`src/rtl/bus_arbiter_pkg.sv`:
```
// Shared types for the two-requester APB bus arbiter.
// Holds the FSM state encoding, the pending-slot record and the grant selector.
package bus_arbiter_pkg;

    typedef enum logic [1:0] {
        IDLE  = 2'd0,
        ISSUE = 2'd1,
        WAIT  = 2'd2
    } state_t;

    typedef struct packed {
        logic        valid;
        logic [31:0] addr;
        logic [31:0] wdata;
        logic        write;
    } slot_t;

    // Returns the winning requester index (0 or 1); only meaningful when a slot is valid.
    function automatic logic pick_req(
        input logic i_v0,
        input logic i_v1,
        input logic i_rr_last,
        input logic i_fixed
    );
        if (i_fixed)
            return !i_v0;
        if (i_v0 && i_v1)
            return !i_rr_last;
        return !i_v0;
    endfunction

endpackage

```
`src/rtl/bus_arbiter_req_slot.sv`:
```
// One pending-request slot with a sticky overrun flag.
// A completion clearing the slot frees it for a pulse in that same cycle.
module req_slot
    import bus_arbiter_pkg::*;
(
    input  logic        i_clk,
    input  logic        i_rst_n,
    input  logic        i_pulse,
    input  logic [31:0] i_addr,
    input  logic [31:0] i_wdata,
    input  logic        i_write,
    input  logic        i_clear,
    output logic        o_valid,
    output logic [31:0] o_addr,
    output logic [31:0] o_wdata,
    output logic        o_write,
    output logic        o_overrun
);

    slot_t r_slot;
    logic  r_overrun;
    logic  w_free;

    assign w_free = !r_slot.valid || i_clear;

    always_ff @(posedge i_clk) begin
        if (!i_rst_n) begin
            r_slot    <= '0;
            r_overrun <= 1'b0;
        end else begin
            if (i_pulse && w_free)
                r_slot <= '{valid: 1'b1, addr: i_addr,
                            wdata: i_wdata, write: i_write};
            else if (i_clear)
                r_slot.valid <= 1'b0;
            if (i_pulse && !w_free)
                r_overrun <= 1'b1;
        end
    end

    assign o_valid   = r_slot.valid;
    assign o_addr    = r_slot.addr;
    assign o_wdata   = r_slot.wdata;
    assign o_write   = r_slot.write;
    assign o_overrun = r_overrun;

endmodule

```
`src/rtl/bus_arbiter.sv`:
```
// Two-requester (CPU/DMA) arbiter in front of an APB manager port.
// Round-robin or fixed-priority grant; one transfer in flight at a time.
module bus_arbiter
    import bus_arbiter_pkg::*;
#(
    parameter bit FIXED_PRIO = 1'b0
) (
    input  logic        PCLK,
    input  logic        PRESET,
    input  logic        m0_transfer,
    input  logic [31:0] m0_addr,
    input  logic [31:0] m0_wdata,
    input  logic        m0_write,
    output logic [31:0] m0_rdata,
    output logic        m0_ready,
    input  logic        m1_transfer,
    input  logic [31:0] m1_addr,
    input  logic [31:0] m1_wdata,
    input  logic        m1_write,
    output logic [31:0] m1_rdata,
    output logic        m1_ready,
    output logic        transfer,
    output logic [31:0] addr,
    output logic [31:0] wdata,
    output logic        write,
    input  logic [31:0] rdata,
    input  logic        ready,
    output logic [1:0]  overrun
);

    slot_t       w_s0;
    slot_t       w_s1;
    logic        w_busy;
    logic        w_done;
    logic        w_clr0;
    logic        w_clr1;
    logic        w_sel;

    state_t      r_state;
    logic        r_owner;
    logic        r_rr_last;
    logic        r_transfer;
    logic [31:0] r_addr;
    logic [31:0] r_wdata;
    logic        r_write;
    logic [31:0] r_rdata0;
    logic [31:0] r_rdata1;

    req_slot u_slot0 (
        .i_clk     (PCLK),
        .i_rst_n   (PRESET),
        .i_pulse   (m0_transfer),
        .i_addr    (m0_addr),
        .i_wdata   (m0_wdata),
        .i_write   (m0_write),
        .i_clear   (w_clr0),
        .o_valid   (w_s0.valid),
        .o_addr    (w_s0.addr),
        .o_wdata   (w_s0.wdata),
        .o_write   (w_s0.write),
        .o_overrun (overrun[0])
    );

    req_slot u_slot1 (
        .i_clk     (PCLK),
        .i_rst_n   (PRESET),
        .i_pulse   (m1_transfer),
        .i_addr    (m1_addr),
        .i_wdata   (m1_wdata),
        .i_write   (m1_write),
        .i_clear   (w_clr1),
        .o_valid   (w_s1.valid),
        .o_addr    (w_s1.addr),
        .o_wdata   (w_s1.wdata),
        .o_write   (w_s1.write),
        .o_overrun (overrun[1])
    );

    assign w_busy = (r_state == ISSUE) || (r_state == WAIT);
    assign w_done = ready && w_busy;
    assign w_clr0 = w_done && !r_owner;
    assign w_clr1 = w_done && r_owner;
    assign w_sel  = pick_req(w_s0.valid, w_s1.valid, r_rr_last, FIXED_PRIO);

    always_ff @(posedge PCLK) begin
        if (!PRESET) begin
            r_state    <= IDLE;
            r_owner    <= 1'b0;
            r_rr_last  <= 1'b1;
            r_transfer <= 1'b0;
            r_addr     <= '0;
            r_wdata    <= '0;
            r_write    <= 1'b0;
            r_rdata0   <= '0;
            r_rdata1   <= '0;
        end else begin
            r_transfer <= 1'b0;
            unique case (r_state)
                IDLE: begin
                    if (w_s0.valid || w_s1.valid) begin
                        r_owner    <= w_sel;
                        r_addr     <= w_sel ? w_s1.addr  : w_s0.addr;
                        r_wdata    <= w_sel ? w_s1.wdata : w_s0.wdata;
                        r_write    <= w_sel ? w_s1.write : w_s0.write;
                        r_transfer <= 1'b1;
                        r_state    <= ISSUE;
                    end
                end
                ISSUE:   r_state <= ready ? IDLE : WAIT;
                WAIT:    if (ready) r_state <= IDLE;
                default: r_state <= IDLE;
            endcase
            if (w_done) begin
                r_rr_last <= r_owner;
                if (r_owner)
                    r_rdata1 <= rdata;
                else
                    r_rdata0 <= rdata;
            end
        end
    end

    // Read data is forwarded in the completion cycle, then held per requester.
    assign m0_ready = w_clr0;
    assign m1_ready = w_clr1;
    assign m0_rdata = w_clr0 ? rdata : r_rdata0;
    assign m1_rdata = w_clr1 ? rdata : r_rdata1;
    assign transfer = r_transfer;
    assign addr     = r_addr;
    assign wdata    = r_wdata;
    assign write    = r_write;

endmodule
```
`config.mk`:
```
export PLATFORM = ihp-sg13g2
export DESIGN_NAME = bus_arbiter
export DESIGN_NICKNAME = d
export VERILOG_FILES = /design/src/rtl/bus_arbiter_pkg.sv /design/src/rtl/bus_arbiter_req_slot.sv /design/src/rtl/bus_arbiter.sv
export SDC_FILE = /design/constraint.sdc
export NUM_CORES = 1
export LEC_CHECK = 0
export BUFFER_PORTS_ARGS = -buffer_cell sg13g2_buf_4
export CAP_MARGIN = 20
export CORE_MARGIN = 35
export CORE_UTILIZATION = 55
export CTS_BUF_LIST = sg13g2_buf_16
export CTS_CLUSTER_SIZE = 4
export DETAILED_ROUTE_END_ITERATION = 10
export PLACE_DENSITY = 0.79
export SETUP_SLACK_MARGIN = 0.4
export SYNTH_ARGS = -nofsm -noshare
export SYNTH_HDL_FRONTEND = slang
export SYNTH_SLANG_ARGS = --single-unit
```
`constraint.sdc`:
```
create_clock -name PCLK -period 2.5 [get_ports PCLK]
set_input_delay 0.125 -clock PCLK [delete_from_list [all_inputs] [get_ports PCLK]]
set_output_delay 0.125 -clock PCLK [all_outputs]
set_load 0.02 [all_outputs]
```
`ihp-sg13g2_excerpts/config.mk`:
```
# Some lines of ihp-sg13g2/config.mk
# A value set with ?= is a default, which the design's own settings replace.
export DONT_USE_CELLS += \
sg13g2_lgcp_1 \
sg13g2_sighold \
sg13g2_slgcp_1 \
sg13g2_dfrbp_2
export IO_PLACER_V ?= Metal2
export IO_PLACER_H ?= Metal3
export CORE_MARGIN ?= 17.5
export PLACE_DENSITY ?= 0.65
export MIN_ROUTING_LAYER    ?= Metal2
export MAX_ROUTING_LAYER    ?= Metal5
```
`ihp-sg13g2_excerpts/tech.lef`:
```
# Some lines of ihp-sg13g2/lef/sg13g2_tech.lef
LAYER Metal2
  TYPE ROUTING ;
  DIRECTION VERTICAL ;
  PITCH 0.48 ;
  WIDTH 0.20 ;
END Metal2
LAYER Metal3
  TYPE ROUTING ;
  DIRECTION HORIZONTAL ;
  PITCH 0.42 ;
  WIDTH 0.20 ;
END Metal3
LAYER Metal4
  TYPE ROUTING ;
  DIRECTION VERTICAL ;
  PITCH 0.48 ;
  WIDTH 0.20 ;
END Metal4
LAYER Metal5
  TYPE ROUTING ;
  DIRECTION HORIZONTAL ;
  PITCH 0.42 ;
  WIDTH 0.20 ;
END Metal5
# Some lines of ihp-sg13g2/lef/sg13g2_stdcell.lef
SITE CoreSite
  CLASS CORE ;
  SIZE 0.48 BY 3.78 ;
END CoreSite
```
`ihp-sg13g2_excerpts/setRC.tcl`:
```
# Some lines of ihp-sg13g2/setRC.tcl
# Resistance in kohm and capacitance in pF, per um of wire. Final timing uses extracted values instead.
set_layer_rc -layer Metal2 -resistance 2.53519E-03 -capacitance 1.69121E-04
set_layer_rc -layer Metal3 -resistance 1.54329E-03 -capacitance 1.82832E-04
set_layer_rc -layer Metal4 -resistance 6.31424E-04 -capacitance 1.66454E-04
set_layer_rc -layer Metal5 -resistance 6.84051E-04 -capacitance 8.57431E-05
set_wire_rc -signal -resistance 2.07259E-03 -capacitance 1.73072E-04
set_wire_rc -clock -resistance 2.48603E-03 -capacitance 1.44812E-04
```
`ihp-sg13g2_excerpts/cells.lib`:
```
/* Excerpt of the cell library that the flow read, with its values unchanged. Cells: for some kinds
   of gate, the type with the most total area after synthesis (run 1). Some cells of the worst setup
   path after layout (run 1) are included. Some of that path's arcs have their delay table, with
   only the index points near the path's slews and loads. Of an arc's conditions, only those that
   set its delay on the path are kept. Further tables are examples, with their first few index
   points only. Everything else is left out. */
/* ihp-sg13g2/lib/sg13g2_stdcell_typ_1p20V_25C.lib */
library (sg13g2_stdcell_typ_1p20V_25C) {
  delay_model : table_lookup;
  capacitive_load_unit (1,pf);
  leakage_power_unit : "1pW";
  time_unit : "1ns";
  voltage_unit : "1V";
  input_threshold_pct_fall : 50;
  input_threshold_pct_rise : 50;
  nom_temperature : 25;
  nom_voltage : 1.2;
  output_threshold_pct_fall : 50;
  output_threshold_pct_rise : 50;
  slew_lower_threshold_pct_fall : 20;
  slew_lower_threshold_pct_rise : 20;
  slew_upper_threshold_pct_fall : 80;
  slew_upper_threshold_pct_rise : 80;
  operating_conditions (sg13g2_stdcell_typ_1p20V_25C) {
    process : 1;
    temperature : 25;
    voltage : 1.2;
  }
  power_lut_template (POWER_7x7ds1) {
    variable_1 : input_transition_time;
    variable_2 : total_output_net_capacitance;
  }
  lu_table_template (TIMING_DELAY_7x7ds1) {
    variable_1 : input_net_transition;
    variable_2 : total_output_net_capacitance;
  }
  power_lut_template (passive_POWER_7x1ds1) {
    variable_1 : input_transition_time;
  }
  cell (sg13g2_a21oi_1) {
    area : 9.072;
    cell_leakage_power : 114.477;
    pin (Y) {
      direction : "output";
      function : "!((A1*A2)+B1)";
      max_capacitance : 0.3;
    }
    pin (A1) {
      direction : "input";
      capacitance : 0.00301392;
    }
    pin (A2) {
      direction : "input";
      capacitance : 0.00304949;
    }
    pin (B1) {
      direction : "input";
      capacitance : 0.00287829;
    }
  }
  cell (sg13g2_and3_1) {
    area : 12.7008;
    pin (X) {
      direction : "output";
      function : "(A*B*C)";
      max_capacitance : 0.3;
      timing () {
        related_pin : "C";
        timing_sense : positive_unate;
        timing_type : combinational;
        cell_rise (TIMING_DELAY_7x7ds1) {
          index_1 ("0.0966, 0.174, 0.3294");
          index_2 ("0.001, 0.0234, 0.039");
          values ( \
            "0.132, 0.208011, 0.252019", \
            "0.152779, 0.230248, 0.274508", \
            "0.18448, 0.264937, 0.309197" \
          );
        }
      }
    }
    pin (A) {
      direction : "input";
      capacitance : 0.00253572;
    }
    pin (B) {
      direction : "input";
      capacitance : 0.00251441;
    }
    pin (C) {
      direction : "input";
      capacitance : 0.00252248;
    }
  }
  cell (sg13g2_buf_1) {
    area : 7.2576;
    pin (X) {
      direction : "output";
      function : "A";
      max_capacitance : 0.3;
      timing () {
        related_pin : "A";
        timing_sense : positive_unate;
        timing_type : combinational;
        cell_rise (TIMING_DELAY_7x7ds1) {
          index_1 ("0.0186, 0.0966, 0.174, 0.3294");
          index_2 ("0.0234, 0.039, 0.0648, 0.108");
          values ( \
            "0.115315, 0.158891, 0.230819, 0.350969", \
            "0.149228, 0.192875, 0.26469, 0.385024", \
            "0.170779, 0.214343, 0.286279, 0.406452", \
            "0.202704, 0.246186, 0.317797, 0.437829" \
          );
        }
      }
    }
    pin (A) {
      direction : "input";
      capacitance : 0.00226339;
    }
  }
  cell (sg13g2_buf_4) {
    area : 14.5152;
    pin (X) {
      direction : "output";
      function : "A";
      max_capacitance : 1.2;
      timing () {
        related_pin : "A";
        timing_sense : positive_unate;
        timing_type : combinational;
        cell_fall (TIMING_DELAY_7x7ds1) {
          index_1 ("0.0186, 0.0966");
          index_2 ("0.001, 0.0936");
          values ( \
            "0.0624446, 0.126646", \
            "0.0998451, 0.165055" \
          );
        }
      }
    }
    pin (A) {
      direction : "input";
      capacitance : 0.00370215;
    }
  }
  cell (sg13g2_dfrbpq_1) {
    area : 48.9888;
    cell_leakage_power : 510.516;
    pin (Q) {
      direction : "output";
      function : "IQ";
      max_capacitance : 0.3;
      timing () {
        related_pin : "CLK";
        timing_sense : non_unate;
        timing_type : rising_edge;
        cell_rise (TIMING_DELAY_7x7ds1) {
          index_1 ("0.0186, 0.0966");
          index_2 ("0.001, 0.0234");
          values ( \
            "0.156312, 0.221556", \
            "0.193883, 0.259702" \
          );
        }
      }
    }
    pin (CLK) {
      direction : "input";
      capacitance : 0.00276968;
      internal_power () {
        rise_power (passive_POWER_7x1ds1) {
          index_1 ("0.0186, 0.0966");
          values ( \
            "0.0110468, 0.0106605" \
          );
        }
      }
    }
    pin (D) {
      direction : "input";
      capacitance : 0.00141962;
    }
    pin (RESET_B) {
      direction : "input";
      capacitance : 0.00508666;
    }
    ff (IQ,IQN) {
      clear : "RESET_B'";
      clocked_on : "CLK";
      next_state : "D";
    }
  }
  cell (sg13g2_mux2_1) {
    area : 18.144;
    cell_leakage_power : 246.339;
    pin (X) {
      direction : "output";
      function : "(!S*A0)+(S*A1)";
      max_capacitance : 0.3;
      internal_power () {
        related_pin : "S";
        rise_power (POWER_7x7ds1) {
          index_1 ("0.0186, 0.0966, 0.174");
          index_2 ("0.001, 0.0234, 0.039");
          values ( \
            "0.00907677, 0.00945737, 0.00948487", \
            "0.00898543, 0.00934673, 0.00940513", \
            "0.00895423, 0.00924473, 0.00930633" \
          );
        }
      }
    }
    pin (A0) {
      direction : "input";
      capacitance : 0.00278055;
    }
    pin (A1) {
      direction : "input";
      capacitance : 0.00288461;
    }
    pin (S) {
      direction : "input";
      capacitance : 0.00505031;
    }
  }
  cell (sg13g2_mux2_2) {
    area : 19.9584;
    pin (X) {
      direction : "output";
      function : "(!S*A0)+(S*A1)";
      max_capacitance : 0.6;
      timing () {
        related_pin : "S";
        timing_sense : negative_unate;
        timing_type : combinational;
        when : "(A0 * !A1)";
        cell_fall (TIMING_DELAY_7x7ds1) {
          index_1 ("0.174, 0.3294, 0.6408");
          index_2 ("0.001, 0.0468, 0.078");
          values ( \
            "0.214624, 0.293276, 0.331283", \
            "0.245266, 0.323874, 0.36169", \
            "0.28999, 0.36845, 0.406695" \
          );
        }
      }
    }
    pin (A0) {
      direction : "input";
      capacitance : 0.00277208;
    }
    pin (A1) {
      direction : "input";
      capacitance : 0.00287527;
    }
    pin (S) {
      direction : "input";
      capacitance : 0.00504218;
    }
  }
  cell (sg13g2_o21ai_1) {
    area : 9.072;
    cell_leakage_power : 126.64;
    pin (Y) {
      direction : "output";
      function : "!((A1+A2)*B1)";
      max_capacitance : 0.3;
    }
    pin (A1) {
      direction : "input";
      capacitance : 0.00337155;
    }
    pin (A2) {
      direction : "input";
      capacitance : 0.0033406;
    }
    pin (B1) {
      direction : "input";
      capacitance : 0.00320963;
    }
  }
  cell (sg13g2_xor2_1) {
    area : 14.5152;
    pin (X) {
      direction : "output";
      function : "(A^B)";
      max_capacitance : 0.3;
      timing () {
        related_pin : "A";
        timing_sense : positive_unate;
        timing_type : combinational;
        when : "!B";
        cell_rise (TIMING_DELAY_7x7ds1) {
          index_1 ("0.0186, 0.0966, 0.174");
          index_2 ("0.001, 0.0234, 0.039");
          values ( \
            "0.0718354, 0.20564, 0.296091", \
            "0.108702, 0.241829, 0.332504", \
            "0.133612, 0.266107, 0.356604" \
          );
        }
      }
    }
    pin (A) {
      direction : "input";
      capacitance : 0.00574527;
    }
    pin (B) {
      direction : "input";
      capacitance : 0.00513561;
    }
  }
}
```
; Use of the excerpt's cells after synthesis (run 1)
[synth_cell_usage]
columns = lib_cell, count, area_um2
row1 = dfrbpq_1, 268, 13129.0
row2 = mux2_1, 79, 1433.4
row3 = o21ai_1, 134, 1215.6
row4 = a21oi_1, 133, 1206.6
row5 = mux2_2, 51, 1017.9
row6 = buf_1, 55, 399.2
row7 = and3_1, 2, 25.4
row8 = buf_4, 1, 14.5
row9 = xor2_1, 1, 14.5
row10 = other types (14), 522, 4223.9
row11 = total, 1246, 22680.0

; Cell delays on the worst setup path of the routed design (run 1)
; Extracted parasitics: loads include the wires, and delays are computed at the effective capacitance, not at the whole load.
[layout_path_start]
path_kind = register -> output
launch_clock_arrival_ns = 0.3045
[layout_path_arcs]
columns = lib_cell, pins, edge_in_out, wire_delay_in_ns, in_slew_ns, load_pF, cell_delay_ns, out_arrival_ns
row1 = dfrbpq_1, CLK to Q, rise to rise, 0.0000, 0.0193, 0.0198, 0.2112, 0.5158
row2 = xor2_1, A to X, rise to rise, 0.0002, 0.0877, 0.0163, 0.1954, 0.7113
row3 = and3_1, C to X, rise to rise, 0.0001, 0.1589, 0.0175, 0.2056, 0.9170
row4 = buf_1, A to X, rise to rise, 0.0001, 0.0876, 0.0572, 0.2388, 1.1559
row5 = buf_1, A to X, rise to rise, 0.0013, 0.2373, 0.0658, 0.3009, 1.4581
row6 = mux2_2, S to X, rise to fall, 0.0025, 0.2721, 0.0186, 0.2640, 1.7246
row7 = buf_4, A to X, fall to fall, 0.0005, 0.0585, 0.0293, 0.1010, 1.8261
[layout_capture]
t_arrival_ns = 1.8270
t_required_ns = 2.3750
setup_slack_ns = 0.5480

==> impl_metrics.json, run 1 <==
{
  "synth_comb_area_leader": "simple AND/OR/NAND/NOR gates",
  "dieArea_um2": 74600,
  "cts_tree": "done",
  "areaGrowthSynthToFinish_pct": 56.4,
  "core_um2": 39800,
  "fin_setup_tns_ns": 0,
  "n_antenna_cell": 0,
  "wl_um": 72200,
  "vias": 12239,
  "synth_compound_area_share_pct": 10.7,
  "cp_common_cell": "buf_1",
  "fin_worst_skew_ns": 0.00816,
  "setup_ws_ns": 0.548,
  "netlist_instances": 1246,
  "endpoint_kind": "output pin",
  "dp_hpwl_um": 45000,
  "p_leak_nw": 693,
  "worst_ep_arrival_time_ns": 1.83,
  "cp.required_ns": 2.38,
  "antenna_found_initial": 0,
  "cts_setup_buffers": 0,
  "finalSetupViolations": 0,
  "finalCriticalPeriod_ns": 1.95,
  "taps": 0,
  "final_layout_size_suffix_gt1_share_pct": 21.7,
  "period_share_pct": 78.1,
  "synth_top_flop_cell": "dfrbpq_1",
  "status": "finished with violations",
  "first_pass_iters": 5,
  "swShare_pct": 18.7,
  "synth_xor_area_share_pct": 0.128,
  "die_w_um": 273,
  "worst_ir_drop_vdd_v": 0.0141,
  "grt_pass1_vias": 12039,
  "drt_iter0_markers": 1028,
  "power_frac_comb_pct": 10.0,
  "clockPowerShare_pct": 48.9,
  "final_core_util_pct": 89.1,
  "final-max-slew-violation-count": 0,
  "fmax_mhz": 512,
  "cp-start-kind": "flop",
  "overflow": 0,
  "grt_pass1_wl_um": 102000,
  "slowest_stage": "buf_1",
  "path_class": "flop to output pin",
  "cap_viol_max_count": 0,
  "synth.distinct_cells": 23,
  "drv_fanout": 1,
  "p_int_w": 0.0126,
  "grt_use_total_pct": 12.4,
  "finalHoldViolations": 0,
  "yosys.area_share.simple_pct": 12.7,
  "violations": "max-fanout violations",
  "power_w": 0.0154,
  "max-slew-margin-rel_pct": 79.6,
  "cts_num_sinks": 268,
  "path_buf_inv": 3,
  "cp_max_fo": 8,
  "drt-vias-per-instance": 5.88,
  "grt_max_degree": 17,
  "yosysWarnings": 1,
  "synth.avg_cell_area_um2": 18.2,
  "final_common_cell": "buf_4",
  "power_frac_seq_pct": 41.1,
  "root_buffer": "buf_16",
  "crit_family": "buffers and inverters",
  "power_density_nw_per_um2": 436,
  "crit_chain": "xor2_1 > and3_1 > buf_1 > buf_1 > mux2_2 > buf_4",
  "worstSkewPairLatency_ns": 0.31,
  "routedWlPerCell_um": 34.7,
  "slowest_delay_ns": 0.30,
  "io_buffer_count": 300,
  "hold_class": "input port to flop",
  "cts.clk_slew.worst_paths_ns": 0.02,
  "ys_ff_latch": 268,
  "synth_seq_area_share_pct": 57.9,
  "post-place-ws_ns": 0.895,
  "die_h_um": 273,
  "fin_nets": 2238,
  "rows": 52,
  "io_pins": 301,
  "gp_congestion": 0.571,
  "tightest_slew_ns": 0.510,
  "initial_utilization_pct": 57.0,
  "ant_nets": 0,
  "cts_buffers": 84,
  "synthMuxAreaShare_pct": 10.8,
  "clk_path_buf_depth": 3,
  "p_switching_w": 0.00288,
  "rsz0062_at_grt": "false",
  "synthesis.area_um2": 22700,
  "ctsHoldBuffers": 125,
  "layout_common_cells": "buf_4, dfrbpq_1, tiehi",
  "post-route-drc-count": 0,
  "cts_resized": 0,
  "htree_levels": 4
}
## cell families after synthesis
logic type / Yosys count
simple gates: 343
compound gates: 268
xor+xnor: 2
flops: 268
buf+inv: 234
other cells: 1
mux: 130
## metrics by stage
step	hold WS, ns	area [µm²]	instances
4_1_cts	0.00382	35500	2082
3_3_place_gp	0.276	29000	1860
2_1_floorplan	0.184	24600	1513
3_5_place_dp	0.280	29000	1860
6_report	0.0211	35500	2082
5_1_grt	0.0165	35500	2082
## worst register-to-register path: stages (launching register included)
cell and delay (ns):
dfrbpq_1 0.21, xor2_1 0.14, a22oi_1 0.44, buf_1 0.26, buf_1 0.17, buf_1 0.20, nand3_1 0.16, o21ai_1 0.08
## metal layers
layer / GRT usage (%) / vias up / wire length [µm]
Metal5: 0 / - / 39
Metal4: 1.16 / 6 / 5270
Metal2: 33.7 / 5904 / 39500
Metal1: - / 5699 / -
Metal3: 16.5 / 630 / 27400
## synthesized netlist by cell type (3+ instances only)
| cell type | instances | area, µm² |
|---|---|---|
| mux2_1 | 79 | 1430 |
| mux2_2 | 51 | 1020 |
| buf_2 | 34 | 308 |
| nand2_1 | 135 | 980 |
| o21ai_1 | 134 | 1220 |
| nand3_1 | 67 | 608 |
| nand2b_1 | 66 | 599 |
| a21oi_1 | 133 | 1210 |
| buf_8 | 7 | 165 |
| buf_16 | 3 | 136 |
| inv_1 | 134 | 729 |
| and2_1 | 67 | 608 |
| buf_1 | 55 | 399 |
| dfrbpq_1 | 268 | 13100 |
## sequential cells by signal, summed over array words and instances, names as in the netlist, 2 cells and up
signal           cells
u_slot1.o_wdata     32
r_rdata1            32
r_state              2
u_slot1.o_addr      32
u_slot0.o_addr      32
r_rdata0            32
wdata               32
u_slot0.o_wdata     32
addr                32
## final timing paths
kind,from,to,slack [ns],depth (start not counted)
worst max-delay path,r_state[1],m1_rdata[14],0.55,6
worst min-delay path,m0_transfer,u_slot0.o_valid,0.02,3
worst max register to register,r_state[1],u_slot1.o_addr[4],0.71,7
worst min register to register,u_slot1.o_wdata[6],u_slot1.o_wdata[6],0.29,2
## power groups by stage
stage | clock [W] | combinational [W] | sequential, W
2_1_floorplan | 0 | 0.000672 | 0.00640
4_1_cts | 0.00748 | 0.00148 | 0.00634
6_report | 0.00755 | 0.00154 | 0.00635
3_3_place_gp | 0 | 0.00129 | 0.00636
5_1_grt | 0.00773 | 0.00165 | 0.00637
3_5_place_dp | 0 | 0.00131 | 0.00637
## layout make-up
| type | count | area [µm²] |
|---|---|---|
| sequential | 268 | 13100 |
| tie | 268 | 1950 |
| multi-input combinational | 743 | 7790 |
| inverter | 134 | 729 |
| fill | 1024 | 4350 |
| timing repair buffer | 572 | 7470 |
| clock buffer | 97 | 4400 |
Power figures use the tool's default switching activity.
==> inputs of run 2 (changes only) <==
==> constraint.sdc (replaced) <==
create_clock -name PCLK -period 1.9 [get_ports PCLK]
set_input_delay 0.095 -clock PCLK [delete_from_list [all_inputs] [get_ports PCLK]]
set_output_delay 0.095 -clock PCLK [all_outputs]
set_load 0.02 [all_outputs]
==> run 2 against run 1 <==
  * The flow still finishes with violations (max-fanout violations)
  * Via count up 7.5%
  * Hold slack better by 0.023 ns
  * Die area unchanged
  * Setup slack worse by 0.28 ns
  * First-iteration DRC count up 45%
  * Core utilization up 2.9 points
  * Routed wire length up 10%
  * Sequential share of layout area down 1.2 points
  * Sequential power up 32%
  * Critical path type unchanged
==> impl_metrics.json, run 2 (same netlist as run 1, synthesis figures left out) <==
{
  "clk_path_buf_depth": 3,
  "cap_viol_max_count": 0,
  "finalHoldViolations": 0,
  "areaGrowthSynthToFinish_pct": 61.5,
  "post-place-ws_ns": 0.362,
  "tightest_slew_ns": 0.239,
  "layout_common_cells": "buf_4, tiehi, dfrbpq_1",
  "rrSetupSlack_ns": 0.42,
  "ff2ff_path_depth": 8,
  "startpoint": "r_state[1]",
  "overflow": 0,
  "cp_max_fo": 7,
  "status": "finished with violations",
  "endpoint_kind": "output pin",
  "grt_pass1_vias": 12487,
  "violations": "max-fanout violations",
  "final_layout_size_suffix_gt1_share_pct": 23.1,
  "antenna_found_initial": 0,
  "endpoint": "m0_rdata[0]",
  "final_common_cell": "buf_4",
  "drt-vias-per-instance": 6.12,
  "vias": 13162,
  "layout.area.seq_um2": 13100,
  "power_density_nw_per_um2": 563,
  "final_area_um2": 36600,
  "cp.required_ns": 1.80,
  "cts_buffers": 84,
  "cp-start-kind": "flop",
  "period_share_pct": 85.9,
  "drv_fanout": 1,
  "root_buffer": "buf_16",
  "fmax_mhz": 613,
  "initial_utilization_pct": 57.0,
  "whs_ns": 0.0440,
  "fill_cells": 826,
  "hold_class": "input port to flop",
  "max-slew-margin-rel_pct": 90.5,
  "die_w_um": 273,
  "placed_area_um2": 29300,
  "wl_um": 79400,
  "cts_tree": "done",
  "cts_num_sinks": 268,
  "r2r-end": "u_slot1.o_addr[3]",
  "final_core_util_pct": 92.0,
  "htree_levels": 4,
  "fin_nets": 2306,
  "io_buffer_count": 300,
  "fin_setup_tns_ns": 0,
  "n_antenna_cell": 0,
  "io_pins": 301,
  "dp_hpwl_um": 45400,
  "multi_input_area_um2": 7810,
  "grt_pass1_wl_um": 104000,
  "fin_worst_skew_ns": 0.0103,
  "worst_ep_arrival_time_ns": 1.54,
  "grt_use_total_pct": 12.5,
  "cts.clk_slew.worst_paths_ns": 0.02,
  "post-route-drc-count": 0,
  "worst_ir_drop_vdd_v": 0.0156,
  "finalSetupViolations": 0,
  "ant_nets": 0,
  "p_leak_nw": 675,
  "finalCriticalPeriod_ns": 1.63,
  "routedWlPerCell_um": 36.9,
  "gp_congestion": 0.572,
  "path_class": "flop to output pin",
  "rows": 52,
  "final-max-slew-violation-count": 0,
  "die_h_um": 273,
  "first_pass_iters": 5,
  "grt_max_degree": 17,
  "r2r-start": "r_state[1]",
  "dieArea_um2": 74600,
  "drt_iter0_markers": 1489,
  "setup_ws_ns": 0.269,
  "taps": 0,
  "rsz0062_at_grt": "true",
  "worstSkewPairLatency_ns": 0.31,
  "core_um2": 39800
}
[run 2: changes by cell type in the layout (fill, tap and decap cells not counted), moves of 2 or more]
| cell | change |
|---|---|
| buf_1 | +25 |
| buf_16 | +3 |
| buf_2 | +11 |
| buf_4 | -11 |
| buf_8 | +33 |
| dfrbpq_1 | -2 |
| dfrbpq_2 | +2 |
| dlygate4sd3_1 | +7 |
| mux2_1 | -6 |
| mux2_2 | +6 |
[run 2: worst min path at each step]
stage / slack [ns] / cells past startpoint / endpoint / from
2_1_floorplan: 0.15 / 1 / r_state[1] / ready
3_3_place_gp: 0.26 / 2 / r_state[1] / ready
3_5_place_dp: 0.26 / 2 / r_state[1] / ready
4_1_cts: 0.01 / 3 / u_slot1.o_wdata[31] / m1_wdata[31]
5_1_grt: 0.01 / 3 / u_slot1.o_wdata[11] / m1_wdata[11]
6_report: 0.04 / 3 / u_slot1.o_wdata[11] / m1_wdata[11]
[run 2: layout make-up]
cell class	count	share of cell area [%]
flip-flops and latches	268	35.8
repair buffers	640	23.5
multi-input cells	743	21.3
clock buffers	97	12.0
tie cells	268	5.31
inverters	134	1.99
[run 2: worst max-delay path: stages, from the launching register on]
cell and delay [ns]:
dfrbpq_2 0.20, xor2_1 0.18, buf_2 0.14, nand3b_1 0.15
buf_4 0.14, buf_4 0.11, mux2_1 0.18, buf_4 0.13
[run 2: what timing repair did]
action | CTS | global route
gates resized for setup | 15 | 51
hold buffers | 132 | 0
setup buffers | 5 | 31
endpoints found under the hold margin | 134 | 0
setup endpoints to repair | 104 | 160
pin swaps | 4 | 4
[run 2: layer usage]
metal | GRT usage [%] | share of wire [%] | wire length (µm) | vias up
Metal2 | 33.9 | 52 | 41200 | 6380
Metal5 | 0 | 0.17 | 137 | -
Metal4 | 1.16 | 11 | 8520 | 15
Metal3 | 17.0 | 37 | 29600 | 930
Metal1 | - | - | - | 5837
[run 2: power breakdown]
group | total (W) | switching (W) | internal (W)
Sequential | 0.00836 | 0.000180 | 0.00819
Combinational | 0.00224 | 0.00115 | 0.00110
Clock | 0.0100 | 0.00265 | 0.00738
[run 2: stage by stage]
stage	power, W	instances
3_5_place_dp	0.0102	1885
3_3_place_gp	0.0101	1884
2_1_floorplan	0.00931	1513
6_report	0.0206	2150
4_1_cts	0.0202	2119
5_1_grt	0.0210	2150
==> inputs of run 3 (changes only) <==
--- a/config.mk
+++ b/config.mk
@@ -5,7 +5,7 @@
 export SDC_FILE = /design/constraint.sdc
 export NUM_CORES = 1
 export LEC_CHECK = 0
-export BUFFER_PORTS_ARGS = -buffer_cell sg13g2_buf_4
+export BUFFER_PORTS_ARGS = -buffer_cell sg13g2_buf_2
 export CAP_MARGIN = 20
 export CORE_MARGIN = 35
 export CORE_UTILIZATION = 55
==> run 3 against run 2 <==
  * Setup slack got worse by 0.053 ns
  * The flow still finishes with violations (max-fanout violations)
  * Sequential share of layout area is 1.6 points higher
  * Count of clock-buffer cells in the layout stayed put
  * Sequential power about the same
  * Critical path depth grew 2
  * Critical endpoint is now u_slot1.o_addr[5]
  * Non-clock buffer count down 15
  * Global-route usage decreased by 0.15 points
  * Combinational power down 9%
  * Die area stayed put
  * Hold slack lost 0.029 ns
  * Final area shrank 4.2%
  * Sequential cell count unchanged
  * Highest routed layer unchanged
==> impl_metrics.json, run 3 (same netlist as run 1, synthesis figures left out) <==
{
  "status": "finished with violations",
  "violations": "max-fanout violations",
  "vias": 13538,
  "final_core_util_pct": 88.2,
  "slowest_delay_ns": 0.27,
  "fill_cells": 1010,
  "final-max-slew-violation-count": 0,
  "cp-start-kind": "flop",
  "initial_utilization_pct": 57.0,
  "taps": 0,
  "cts.clk_slew.worst_paths_ns": 0.02,
  "crit_family": "buffers and inverters",
  "fin_setup_tns_ns": 0,
  "grt_pass1_wl_um": 102000,
  "n_antenna_cell": 0,
  "cp_max_fo": 8,
  "startpoint": "r_state[1]",
  "drt_iter0_markers": 1615,
  "htree_levels": 4,
  "first_pass_iters": 5,
  "layout_common_cells": "buf_2, tiehi, dfrbpq_1",
  "cts_tree": "done",
  "dieArea_um2": 74600,
  "root_buffer": "buf_16",
  "gp_congestion": 0.572,
  "crit_chain": "xor2_1 > buf_1 > buf_1 > a22oi_1 > buf_2 > buf_4 > buf_1 > nand3_1 > o21ai_1",
  "antenna_found_initial": 0,
  "fin_worst_skew_ns": 0.0106,
  "min_from": "m1_wdata[26]",
  "power_density_nw_per_um2": 584,
  "r2r-start": "r_state[1]",
  "finalSetupViolations": 0,
  "grt_use_total_pct": 12.4,
  "path_class": "flop to flop",
  "post-route-drc-count": 0,
  "core_um2": 39800,
  "p_leak_nw": 714,
  "rsz0062_at_grt": "true",
  "routedWlPerCell_um": 38.8,
  "final_common_cell": "buf_2",
  "worst_ep_arrival_time_ns": 1.85,
  "slowest_stage": "nand3_1",
  "areaGrowthSynthToFinish_pct": 54.8,
  "cap_viol_max_count": 0,
  "finalCriticalPeriod_ns": 1.68,
  "endpoint_kind": "flop",
  "drv_fanout": 1,
  "grt_pass1_vias": 12308,
  "max-slew-margin-rel_pct": 89.2,
  "final_layout_size_suffix_gt1_share_pct": 23.5,
  "io_buffer_count": 300,
  "finalHoldViolations": 0,
  "cp_common_cell": "buf_1",
  "ant_nets": 0,
  "path_buf_inv": 5,
  "grt_max_degree": 17,
  "worstSkewPairLatency_ns": 0.31,
  "tightest_slew_ns": 0.270,
  "worst_ir_drop_vdd_v": 0.0112,
  "period_share_pct": 88.7,
  "fin_nets": 2291,
  "drt-vias-per-instance": 6.34,
  "io_pins": 301,
  "cts_buffers": 84,
  "cts_num_sinks": 268,
  "rows": 52,
  "dp_hpwl_um": 44500,
  "cp.required_ns": 2.07,
  "overflow": 0,
  "wl_um": 82800,
  "clk_path_buf_depth": 3,
  "hold_class": "input port to flop",
  "fmax_mhz": 594,
  "die_w_um": 273,
  "die_h_um": 273
}
==> run 3: path summary, 6_finish.rpt <==
path | endpoint | slack (ns) | depth (start not counted)
max | u_slot1.o_addr[5] | 0.22 | 9
min | u_slot1.o_wdata[26] | 0.02 | 3
max reg2reg | u_slot1.o_addr[5] | 0.22 | 9
min reg2reg | u_slot1.o_wdata[23] | 0.29 | 2
==> run 3: metal layers <==
layer / wire length (µm) / vias to the layer above / GRT usage (%)
Metal1: - / 5794 / -
Metal2: 41400 / 6578 / 33.8
Metal3: 29500 / 1131 / 16.3
Metal4: 11700 / 35 / 1.29
Metal5: 182 / - / 0.0837
==> run 3: tightest hold or removal path, cell delays in order <==
cell     delay, ns
buf_2         0.06
nand2_1       0.06
o21ai_1       0.06
==> run 3: metrics by stage <==
step	power, W	std cells	setup slack (ns)	hold slack [ns]	instance area (µm²)
finish	0.0205	2135	0.215	0.0152	35100
global route	0.0208	2135	0.219	0.0120	35100
CTS	0.0200	2107	0.385	0.00177	34300
detailed placement	0.00992	1873	0.240	0.269	27500
global placement	0.00987	1873	0.388	0.266	27500
floorplan	0.00931	1513	0.791	0.154	24600
==> run 3: power by group <==
group | internal (W) | switching (W)
clock network | 0.00738 | 0.00271
logic | 0.000905 | 0.00114
registers | 0.00818 | 0.000182
total | 0.0165 | 0.00403
==> run 3: final cells by class <==
cell class,instances,area (µm²),share of cell area [%]
multi-input cells,743,7800,22.2
clock buffers,97,4400,12.5
tie cells,268,1950,5.54
inverters,134,729,2.08
repair buffers,625,7100,20.2
flip-flops and latches,268,13100,37.4
==> run 3: repair_timing <==
item,CTS,global route
setup buffers,10,27
gates resized for setup,29,85
setup endpoints to repair,106,96
hold buffers,127,1
endpoints found under the hold margin,129,1
pin swaps,3,3
